`src/rtl/decode_stage_pkg.sv`:
```
// Shared definitions for the decode stage: field widths, field positions,
// opcode names and small helpers for splitting and extending instruction fields.
package decode_stage_pkg;

    // Register file geometry
    localparam int DEF_NUM_REGS = 32;
    localparam int LEN_REGIDX   = 5;

    // Field widths of the bundle handed to execute
    localparam int LEN_OPECODE  = 6;
    localparam int LEN_IMMF     = 1;
    localparam int LEN_REG      = 32;
    localparam int LEN_CC       = 4;
    localparam int LEN_IMM_EX   = 32;
    localparam int LEN_IMM      = 16;
    localparam int LEN_INSN     = 32;

    // Field positions (lsb of each field) inside the instruction word
    localparam int POS_OPECODE  = 26;
    localparam int POS_IMMF     = 25;
    localparam int POS_CC       = 21;
    localparam int POS_RD       = 16;
    localparam int POS_RS       = 11;

    typedef enum logic [LEN_OPECODE-1:0] {
        OPECODE_NOP = 6'h00,
        OPECODE_ADD = 6'h01,
        OPECODE_SUB = 6'h02,
        OPECODE_AND = 6'h03,
        OPECODE_OR  = 6'h04,
        OPECODE_XOR = 6'h05,
        OPECODE_SHL = 6'h06,
        OPECODE_SHR = 6'h07
    } opecode_e;

    typedef struct packed {
        logic [LEN_OPECODE-1:0] opecode;
        logic [LEN_IMMF-1:0]    immf;
        logic [LEN_CC-1:0]      cc;
        logic [LEN_REGIDX-1:0]  rd;
        logic [LEN_REGIDX-1:0]  rs;
        logic [LEN_IMM-1:0]     imm;
    } insn_fields_t;

    // Slice an instruction word into its named fields; rs overlaps the top of imm.
    function automatic insn_fields_t split_insn(input logic [LEN_INSN-1:0] insn);
        insn_fields_t f;
        f.opecode = insn[POS_OPECODE +: LEN_OPECODE];
        f.immf    = insn[POS_IMMF    +: LEN_IMMF];
        f.cc      = insn[POS_CC      +: LEN_CC];
        f.rd      = insn[POS_RD      +: LEN_REGIDX];
        f.rs      = insn[POS_RS      +: LEN_REGIDX];
        f.imm     = insn[0           +: LEN_IMM];
        return f;
    endfunction

    // Sign-extend the 16-bit immediate to the execute operand width.
    function automatic logic [LEN_IMM_EX-1:0] sext_imm(input logic [LEN_IMM-1:0] imm);
        return {{(LEN_IMM_EX-LEN_IMM){imm[LEN_IMM-1]}}, imm};
    endfunction

endpackage

```
`src/rtl/decode_stage_if.sv`:
```
// Handshake, writeback and output-bundle signals of the decode stage.
// master = upstream/writeback/execute side, slave = the decode stage itself.
interface decode_stage_if;
    import decode_stage_pkg::*;

    logic                   in_valid;
    logic                   in_ready;
    logic [LEN_INSN-1:0]    insn;

    logic                   wb_en;
    logic [LEN_REGIDX-1:0]  wb_addr;
    logic [LEN_REG-1:0]     wb_data;

    logic                   out_valid;
    logic                   out_ready;
    logic [LEN_OPECODE-1:0] opecode;
    logic [LEN_IMMF-1:0]    immf;
    logic [LEN_CC-1:0]      cc;
    logic [LEN_REGIDX-1:0]  rd_addr;
    logic [LEN_REG-1:0]     data_rd;
    logic [LEN_REG-1:0]     data_rs;
    logic [LEN_IMM_EX-1:0]  imm_ex;

    modport master (
        output in_valid, insn, wb_en, wb_addr, wb_data, out_ready,
        input  in_ready, out_valid, opecode, immf, cc, rd_addr,
               data_rd, data_rs, imm_ex
    );

    modport slave (
        input  in_valid, insn, wb_en, wb_addr, wb_data, out_ready,
        output in_ready, out_valid, opecode, immf, cc, rd_addr,
               data_rd, data_rs, imm_ex
    );

endinterface

```
`src/rtl/decode_stage_regfile.sv`:
```
// General-purpose register file: one write port, two combinational read ports.
// Entry 0 is hard-wired to zero; a read of the entry being written this cycle
// returns the incoming write data so a same-cycle consumer never sees stale data.
module decode_stage_regfile
    import decode_stage_pkg::*;
#(
    parameter int NUM_REGS = DEF_NUM_REGS,
    parameter int AW       = $clog2(NUM_REGS)
) (
    input  logic               clk,
    input  logic               rst_n,
    input  logic               i_we,
    input  logic [AW-1:0]      i_waddr,
    input  logic [LEN_REG-1:0] i_wdata,
    input  logic [AW-1:0]      i_raddr_a,
    output logic [LEN_REG-1:0] o_rdata_a,
    input  logic [AW-1:0]      i_raddr_b,
    output logic [LEN_REG-1:0] o_rdata_b
);

    logic [LEN_REG-1:0] r_mem [NUM_REGS];
    logic               w_wr_live;

    assign w_wr_live = i_we && (i_waddr != {AW{1'b0}});

    // Storage update; writes aimed at entry 0 are dropped
    always_ff @(posedge clk or negedge rst_n) begin
        if (!rst_n) begin
            for (int i = 0; i < NUM_REGS; i++) begin
                r_mem[i] <= {LEN_REG{1'b0}};
            end
        end else if (w_wr_live) begin
            r_mem[i_waddr] <= i_wdata;
        end
    end

    // Read port A with zero-register rule and write bypass
    always_comb begin
        o_rdata_a = {LEN_REG{1'b0}};
        if (i_raddr_a == {AW{1'b0}}) begin
            o_rdata_a = {LEN_REG{1'b0}};
        end else if (w_wr_live && (i_waddr == i_raddr_a)) begin
            o_rdata_a = i_wdata;
        end else begin
            o_rdata_a = r_mem[i_raddr_a];
        end
    end

    // Read port B with zero-register rule and write bypass
    always_comb begin
        o_rdata_b = {LEN_REG{1'b0}};
        if (i_raddr_b == {AW{1'b0}}) begin
            o_rdata_b = {LEN_REG{1'b0}};
        end else if (w_wr_live && (i_waddr == i_raddr_b)) begin
            o_rdata_b = i_wdata;
        end else begin
            o_rdata_b = r_mem[i_raddr_b];
        end
    end

endmodule

```
`src/rtl/decode_stage.sv`:
```
// Decode / register-read stage in front of execute. Splits the instruction,
// reads rd and rs from the register file and presents a registered bundle
// under a valid/ready handshake. While a bundle is held, writebacks to its
// source registers are folded into the held operands so it never goes stale.
module decode_stage
    import decode_stage_pkg::*;
#(
    parameter int NUM_REGS = DEF_NUM_REGS
) (
    input  logic           clk,
    input  logic           rst_n,
    decode_stage_if.slave  bus
);

    // Decoded view of the incoming instruction
    insn_fields_t          w_fields;
    logic                  w_in_ready;
    logic                  w_capture;
    logic                  w_hold;
    logic                  w_wb_live;
    logic                  w_refresh_rd;
    logic                  w_refresh_rs;
    logic [LEN_REG-1:0]    w_rd_val;
    logic [LEN_REG-1:0]    w_rs_val;
    logic [LEN_REG-1:0]    w_data_rs;
    logic [LEN_IMM_EX-1:0] w_imm_ex;

    // Bundle registers presented to execute
    logic                   r_out_valid;
    logic [LEN_OPECODE-1:0] r_opecode;
    logic [LEN_IMMF-1:0]    r_immf;
    logic [LEN_CC-1:0]      r_cc;
    logic [LEN_REGIDX-1:0]  r_rd_addr;
    logic [LEN_REGIDX-1:0]  r_rs_addr;
    logic [LEN_REG-1:0]     r_data_rd;
    logic [LEN_REG-1:0]     r_data_rs;
    logic [LEN_IMM_EX-1:0]  r_imm_ex;

    decode_stage_regfile #(
        .NUM_REGS (NUM_REGS),
        .AW       (LEN_REGIDX)
    ) u_regfile (
        .clk       (clk),
        .rst_n     (rst_n),
        .i_we      (bus.wb_en),
        .i_waddr   (bus.wb_addr),
        .i_wdata   (bus.wb_data),
        .i_raddr_a (w_fields.rd),
        .o_rdata_a (w_rd_val),
        .i_raddr_b (w_fields.rs),
        .o_rdata_b (w_rs_val)
    );

    // Field split and operand/immediate selection for the incoming instruction
    always_comb begin
        w_fields  = split_insn(bus.insn);
        w_data_rs = {LEN_REG{1'b0}};
        w_imm_ex  = {LEN_IMM_EX{1'b0}};
        if (w_fields.immf == 1'b1) begin
            w_data_rs = {LEN_REG{1'b0}};
            w_imm_ex  = sext_imm(w_fields.imm);
        end else begin
            w_data_rs = w_rs_val;
            w_imm_ex  = {LEN_IMM_EX{1'b0}};
        end
    end

    // Handshake and refresh qualifiers
    always_comb begin
        w_in_ready   = !r_out_valid || bus.out_ready;
        w_capture    = bus.in_valid && w_in_ready;
        w_hold       = r_out_valid && !w_capture;
        w_wb_live    = bus.wb_en && (bus.wb_addr != {LEN_REGIDX{1'b0}});
        w_refresh_rd = w_hold && w_wb_live && (bus.wb_addr == r_rd_addr);
        w_refresh_rs = w_hold && w_wb_live && (r_immf == 1'b0)
                       && (bus.wb_addr == r_rs_addr);
    end

    // Bundle register: load on capture, drop valid on drain, refresh held operands
    always_ff @(posedge clk or negedge rst_n) begin
        if (!rst_n) begin
            r_out_valid <= 1'b0;
            r_opecode   <= {LEN_OPECODE{1'b0}};
            r_immf      <= {LEN_IMMF{1'b0}};
            r_cc        <= {LEN_CC{1'b0}};
            r_rd_addr   <= {LEN_REGIDX{1'b0}};
            r_rs_addr   <= {LEN_REGIDX{1'b0}};
            r_data_rd   <= {LEN_REG{1'b0}};
            r_data_rs   <= {LEN_REG{1'b0}};
            r_imm_ex    <= {LEN_IMM_EX{1'b0}};
        end else if (w_capture) begin
            r_out_valid <= 1'b1;
            r_opecode   <= w_fields.opecode;
            r_immf      <= w_fields.immf;
            r_cc        <= w_fields.cc;
            r_rd_addr   <= w_fields.rd;
            r_rs_addr   <= w_fields.rs;
            r_data_rd   <= w_rd_val;
            r_data_rs   <= w_data_rs;
            r_imm_ex    <= w_imm_ex;
        end else begin
            r_out_valid <= r_out_valid && !bus.out_ready;
            if (w_refresh_rd) begin
                r_data_rd <= bus.wb_data;
            end
            if (w_refresh_rs) begin
                r_data_rs <= bus.wb_data;
            end
        end
    end

    assign bus.in_ready  = w_in_ready;
    assign bus.out_valid = r_out_valid;
    assign bus.opecode   = r_opecode;
    assign bus.immf      = r_immf;
    assign bus.cc        = r_cc;
    assign bus.rd_addr   = r_rd_addr;
    assign bus.data_rd   = r_data_rd;
    assign bus.data_rs   = r_data_rs;
    assign bus.imm_ex    = r_imm_ex;

endmodule

```
`src/flat_wrapper.sv`:
```
// flat-port wrapper written by rule: the top's interface ports become plain ports
module decode_stage_flat import decode_stage_pkg::*;
#(
    parameter int NUM_REGS = DEF_NUM_REGS
)
  (clk, rst_n, bus_in_valid, bus_insn, bus_wb_en, bus_wb_addr, bus_wb_data, bus_out_ready, bus_in_ready, bus_out_valid, bus_opecode, bus_immf, bus_cc, bus_rd_addr, bus_data_rd, bus_data_rs, bus_imm_ex);
  decode_stage_if bus_i ();
  input  logic clk;
  input  logic rst_n;
  input wire logic [$bits(bus_i.in_valid)-1:0] bus_in_valid;
  input wire logic [$bits(bus_i.insn)-1:0] bus_insn;
  input wire logic [$bits(bus_i.wb_en)-1:0] bus_wb_en;
  input wire logic [$bits(bus_i.wb_addr)-1:0] bus_wb_addr;
  input wire logic [$bits(bus_i.wb_data)-1:0] bus_wb_data;
  input wire logic [$bits(bus_i.out_ready)-1:0] bus_out_ready;
  output wire logic [$bits(bus_i.in_ready)-1:0] bus_in_ready;
  output wire logic [$bits(bus_i.out_valid)-1:0] bus_out_valid;
  output wire logic [$bits(bus_i.opecode)-1:0] bus_opecode;
  output wire logic [$bits(bus_i.immf)-1:0] bus_immf;
  output wire logic [$bits(bus_i.cc)-1:0] bus_cc;
  output wire logic [$bits(bus_i.rd_addr)-1:0] bus_rd_addr;
  output wire logic [$bits(bus_i.data_rd)-1:0] bus_data_rd;
  output wire logic [$bits(bus_i.data_rs)-1:0] bus_data_rs;
  output wire logic [$bits(bus_i.imm_ex)-1:0] bus_imm_ex;
  assign bus_i.in_valid = bus_in_valid;
  assign bus_i.insn = bus_insn;
  assign bus_i.wb_en = bus_wb_en;
  assign bus_i.wb_addr = bus_wb_addr;
  assign bus_i.wb_data = bus_wb_data;
  assign bus_i.out_ready = bus_out_ready;
  assign bus_in_ready = bus_i.in_ready;
  assign bus_out_valid = bus_i.out_valid;
  assign bus_opecode = bus_i.opecode;
  assign bus_immf = bus_i.immf;
  assign bus_cc = bus_i.cc;
  assign bus_rd_addr = bus_i.rd_addr;
  assign bus_data_rd = bus_i.data_rd;
  assign bus_data_rs = bus_i.data_rs;
  assign bus_imm_ex = bus_i.imm_ex;
  decode_stage #(.NUM_REGS(NUM_REGS)) u_core (.clk(clk), .rst_n(rst_n), .bus(bus_i));
endmodule
```
`config.mk`:
```
export PLATFORM = asap7
export DESIGN_NAME = decode_stage_flat
export DESIGN_NICKNAME = d
export VERILOG_FILES = /design/src/rtl/decode_stage_pkg.sv /design/src/rtl/decode_stage_if.sv /design/src/rtl/decode_stage_regfile.sv /design/src/rtl/decode_stage.sv /design/src/flat_wrapper.sv
export SDC_FILE = /design/constraint.sdc
export NUM_CORES = 2
export LEC_CHECK = 0
export BUFFER_PORTS_ARGS = -buffer_cell BUFx2_ASAP7_75t_R
export CAP_MARGIN = 25
export CORE_UTILIZATION = 30
export CORNER = TC
export DETAILED_ROUTE_END_ITERATION = 6
export PLACE_DENSITY_LB_ADDON = 0.05
export SLEW_MARGIN = 5
export SYNTH_ARGS = -nofsm -noshare
export SYNTH_HDL_FRONTEND = slang
export SYNTH_SLANG_ARGS = --single-unit
```
`constraint.sdc`:
```
# times in ps, capacitances in fF
create_clock -name clk -period 290 [get_ports clk]
set_input_delay 29 -clock clk [delete_from_list [all_inputs] [get_ports clk]]
set_output_delay 29 -clock clk [all_outputs]
set_load 0.5 [all_outputs]
```
==> run metrics <==
all-layer global routing usage 0.143; top cells by area in the synthesized netlist DFFASRHQNx1_ASAP7_75t_R (42%), AO21x1_ASAP7_75t_R (13%), NOR2x1_ASAP7_75t_R (9.5%); average wire length per cell after detail routing ~4.3 um; maximum number of pins on one net before global-route repair a little under 80; die footprint approximately 3500 sq um; Horiz. Die Dim just under 60 um; post-route insts no fill ~10,000; count of standard-cell rows 211; worst hold path endpoint u_core.u_regfile.r_mem[597]; detailed-router iteration count before antenna repair 7; Warnings, synthesis 1; final critical-path share of the clock period 1.23; fraction of synthesis flops using an asynchronous set or reset pin 1.00; remaining number of nets flagged by the antenna check after routing 0; number of violations reported at the end of detailed-routing iteration 0 ~2,200; status finished with violations; GR Layer Usage M4 0.0389; layer with the highest usage M2; height of the die 59.2 um; Max-Cap Viols 0; per-instance average area after synthesis around 0.13 sq um; worst slack at placement -84.7 ps; clock transition time at the flip-flop clock pins of the worst setup and hold paths 24 ps; arrival time of data at the critical path endpoint 450 ps; depth of the worst hold-timing path 6; fin nets about 9,500; violated checks setup timing; GR Layer Usage M3 0.290; clock skew 12.0 ps; Max Transition Viols Final 0; RSZ-0062 raised after global routing true; Worst path slowest cell DFFASRHQNx1_ASAP7_75t_R; fraction of layout instances using a drive strength above 1 0.300; sequential fraction of the synthesis area 0.422; maximum clock path buffer count 4; DRC errors left 0; Worst R2R Start u_core.r_rs_addr[2]; Setup CP Type reg -> reg; multi-input gate area in the final layout roughly 500 sq um; M2 routing resource usage after global routing 0.356; final weighted congestion in routability-driven placement about 0.60; Detail Placement HPWL 30,300 um; fmax 2800 MHz; clock latency at the later pin of the worst-skew pair 121 ps; synthesis-to-finish area growth 21.5%; CTS Buf Count 77; CTS tree built; Synth Register Bits 1,094; Hold Crit Start bus_wb_data[21]; normalized max-slew margin 0.303; Post-Syn Area just under 1000 sq um; Clock Sinks between 1,000 and 1,500; diode count 0; number of different library cells in the post-synthesis netlist 49; startpoint kind of the worst setup timing path register; Post-Syn Instances about 7,500; endpoint of the most critical register-to-register path u_core.bus.data_rs[13]; slew at the pin closest to its max-slew limit about 220 ps; remaining global-route overflow 0; placeable core region between 3000 and 4000 sq um; total of buffers placed on input and output ports 187; total wire length after detailed routing around 43,000 um; Min-Delay Path Class in -> reg; delay of the slowest cell on the worst path a little over 60 ps; global-route wire length before repair roughly 57,000 um; kind of capture point of the worst setup path register; highest ir drop seen on vdd 5250 uV; crit-path cells XNOR2x2 > OR4x1 > OR5x2 > NAND2x2 > BUFx6f > BUFx12f > AND3x1 > AO221x1; via count of the first global-routing pass between 60,000 and 70,000; Final min period 357 ps; Fill cells about 16,000; most frequent cell after synthesis AO21x1_ASAP7_75t_R; flop2flop setup slack -67 ps; largest area contributor in the synthesized netlist DFFASRHQNx1_ASAP7_75t_R; Top FF cell, synth DFFASRHQNx1_ASAP7_75t_R; via density per instance 8.58; leak pwr approximately 900 nW; share of the synthesized area in the top cell type 0.422; FF-to-FF path depth 8; library cell used as clock root buffer BUFx16f_ASAP7_75t_R; leading cell types by count after synthesis AO21x1_ASAP7_75t_R (1,480), DFFASRHQNx1_ASAP7_75t_R (1,094), NOR2x1_ASAP7_75t_R (1,067), NAND2x1_ASAP7_75t_R (677), BUFx2_ASAP7_75t_R (661); required time of the critical path between 300 and 400 ps; ports placed on the boundary 188; dpl cells slightly below 10,000; critical path peak fanout 6; # setup viols final 65; Hold Fails Final Rpt 0; Reg area a little over 400 sq um; level count of the clock H-tree 3; power per cell area between 10,000 and 15,000 nW/um^2; Worst Setup Slack, final -67.0 ps; total vias in the final route 87,200; initial core utilization 0.302
[sequential cells by signal, summed over array words and instances, names as in the netlist]
register,cells
u_core.bus.imm_ex,16
u_core.bus.out_valid,1
u_core.bus.data_rd,32
u_core.bus.opecode,6
u_core.bus.cc,4
u_core.bus.data_rs,32
u_core.bus.immf,1
u_core.r_rs_addr,5
u_core.u_regfile.r_mem,992
u_core.bus.rd_addr,5
[cells by family (layout without fill, tap and decap cells)]
kind of cell              after synthesis  count (layout)  share of synthesized area
and+or+nand+nor                      2560            2560                      0.231
DFF                                  1094            1094                      0.422
other                                   1            1094                  0.0000445
xor gates and xnor gates               20              20                    0.00328
AOI/OAI and AO/OA                    2513            2513                      0.261
buffers and inverters                1310            2245                     0.0830
[where the power goes]
part           leakage, nW  switching [mW]  total [mW]  internal (mW)
combinational          621            2.42        5.35           2.93
clock                 64.2            1.86        4.87           3.01
sequential             201            1.01        6.48           5.47
[metrics by stage]
step           total power [mW]  utilization  hold slack [ps]  cell area [sq um]  TNS, ps
2_1_floorplan              10.3            -             7.84               1030     -615
3_3_place_gp               11.7        0.345             66.1               1120   -13479
3_5_place_dp               11.7        0.345             65.9               1120   -13449
4_1_cts                    16.7        0.366            0.198               1190    -2490
5_1_grt                    17.2        0.366             14.2               1190    -2806
6_report                   16.7        0.366             25.5               1190    -2760
[critical path, delay by kind of cell (launching register included)]
| family | cells | cell delay, ps |
|---|---|---|
| AO/OA/AOI/OAI | 1 | 20 |
| XOR/XNOR | 1 | 38 |
| buffers and inverters | 2 | 53 |
| flip-flops | 1 | 62 |
| AND/OR/NAND/NOR | 4 | 147 |
[timing repair]
item / CTS / global route
hold endpoints to repair: 1954 / 0
resized for setup: 125 / 25
pin swaps: 33 / 22
setup endpoints to repair: 127 / 91
setup buffers: 30 / 14
hold buffers: 273 / 0
gates cloned: 6 / 1
[worst max-delay path by stage]
stage	from	end	depth (start not counted)
6_report	u_core.r_rs_addr[2]	u_core.bus.data_rs[13]	8
5_1_grt	u_core.r_rs_addr[2]	u_core.bus.data_rs[13]	8
4_1_cts	u_core.r_rs_addr[2]	u_core.bus.data_rs[13]	8
3_5_place_dp	bus_insn[12]	u_core.bus.data_rs[0]	8
3_3_place_gp	bus_insn[12]	u_core.bus.data_rs[0]	8
2_1_floorplan	u_core.r_rs_addr[2]	u_core.bus.data_rs[30]	8
[final cells by class]
cell class | instances | share of cell area
Multi-Input combinational cell | 5093 | 0.408
Sequential cell | 1094 | 0.347
Timing Repair Buffer | 1548 | 0.134
Tie cell | 1094 | 0.0401
Clock buffer | 110 | 0.0324
Inverter | 563 | 0.0212
Tap cell | 635 | 0.0155
Clock inverter | 21 | 0.00193
Timing Repair inverter | 3 | 0.000195
[cells in the final DEF, fill, tap and decap left out, drive strengths merged, types with 15 or more instances in the layout]
cell | netlist | layout
OA21 | 85 | 85
AND4 | 40 | 40
OAI21 | 37 | 37
AO221 | 107 | 107
OR2 | 24 | 24
DFFASRHQN | 1094 | 1094
OA211 | 628 | 628
AO21 | 1481 | 1481
INV | 563 | 585
AO33 | 21 | 21
AO22 | 46 | 46
OR4 | 73 | 73
BUF | 747 | 1658
AOI22 | 30 | 30
NAND2 | 680 | 680
AO32 | 20 | 20
AND3 | 95 | 95
OR3 | 237 | 237
AOI21 | 15 | 15
NOR2 | 1075 | 1075
TIEHI | 1 | 1094
AND2 | 328 | 328
[layer usage]
metal	up-vias	routed length, um	part of all wire
M7	-	0	0
M6	0	6	0.00014
M5	6	534	0.012
M4	364	4270	0.098
M3	5848	20800	0.48
M2	52700	17800	0.41
M1	28300	-	-
No activity file was read; power rests on OpenSTA's default activity.
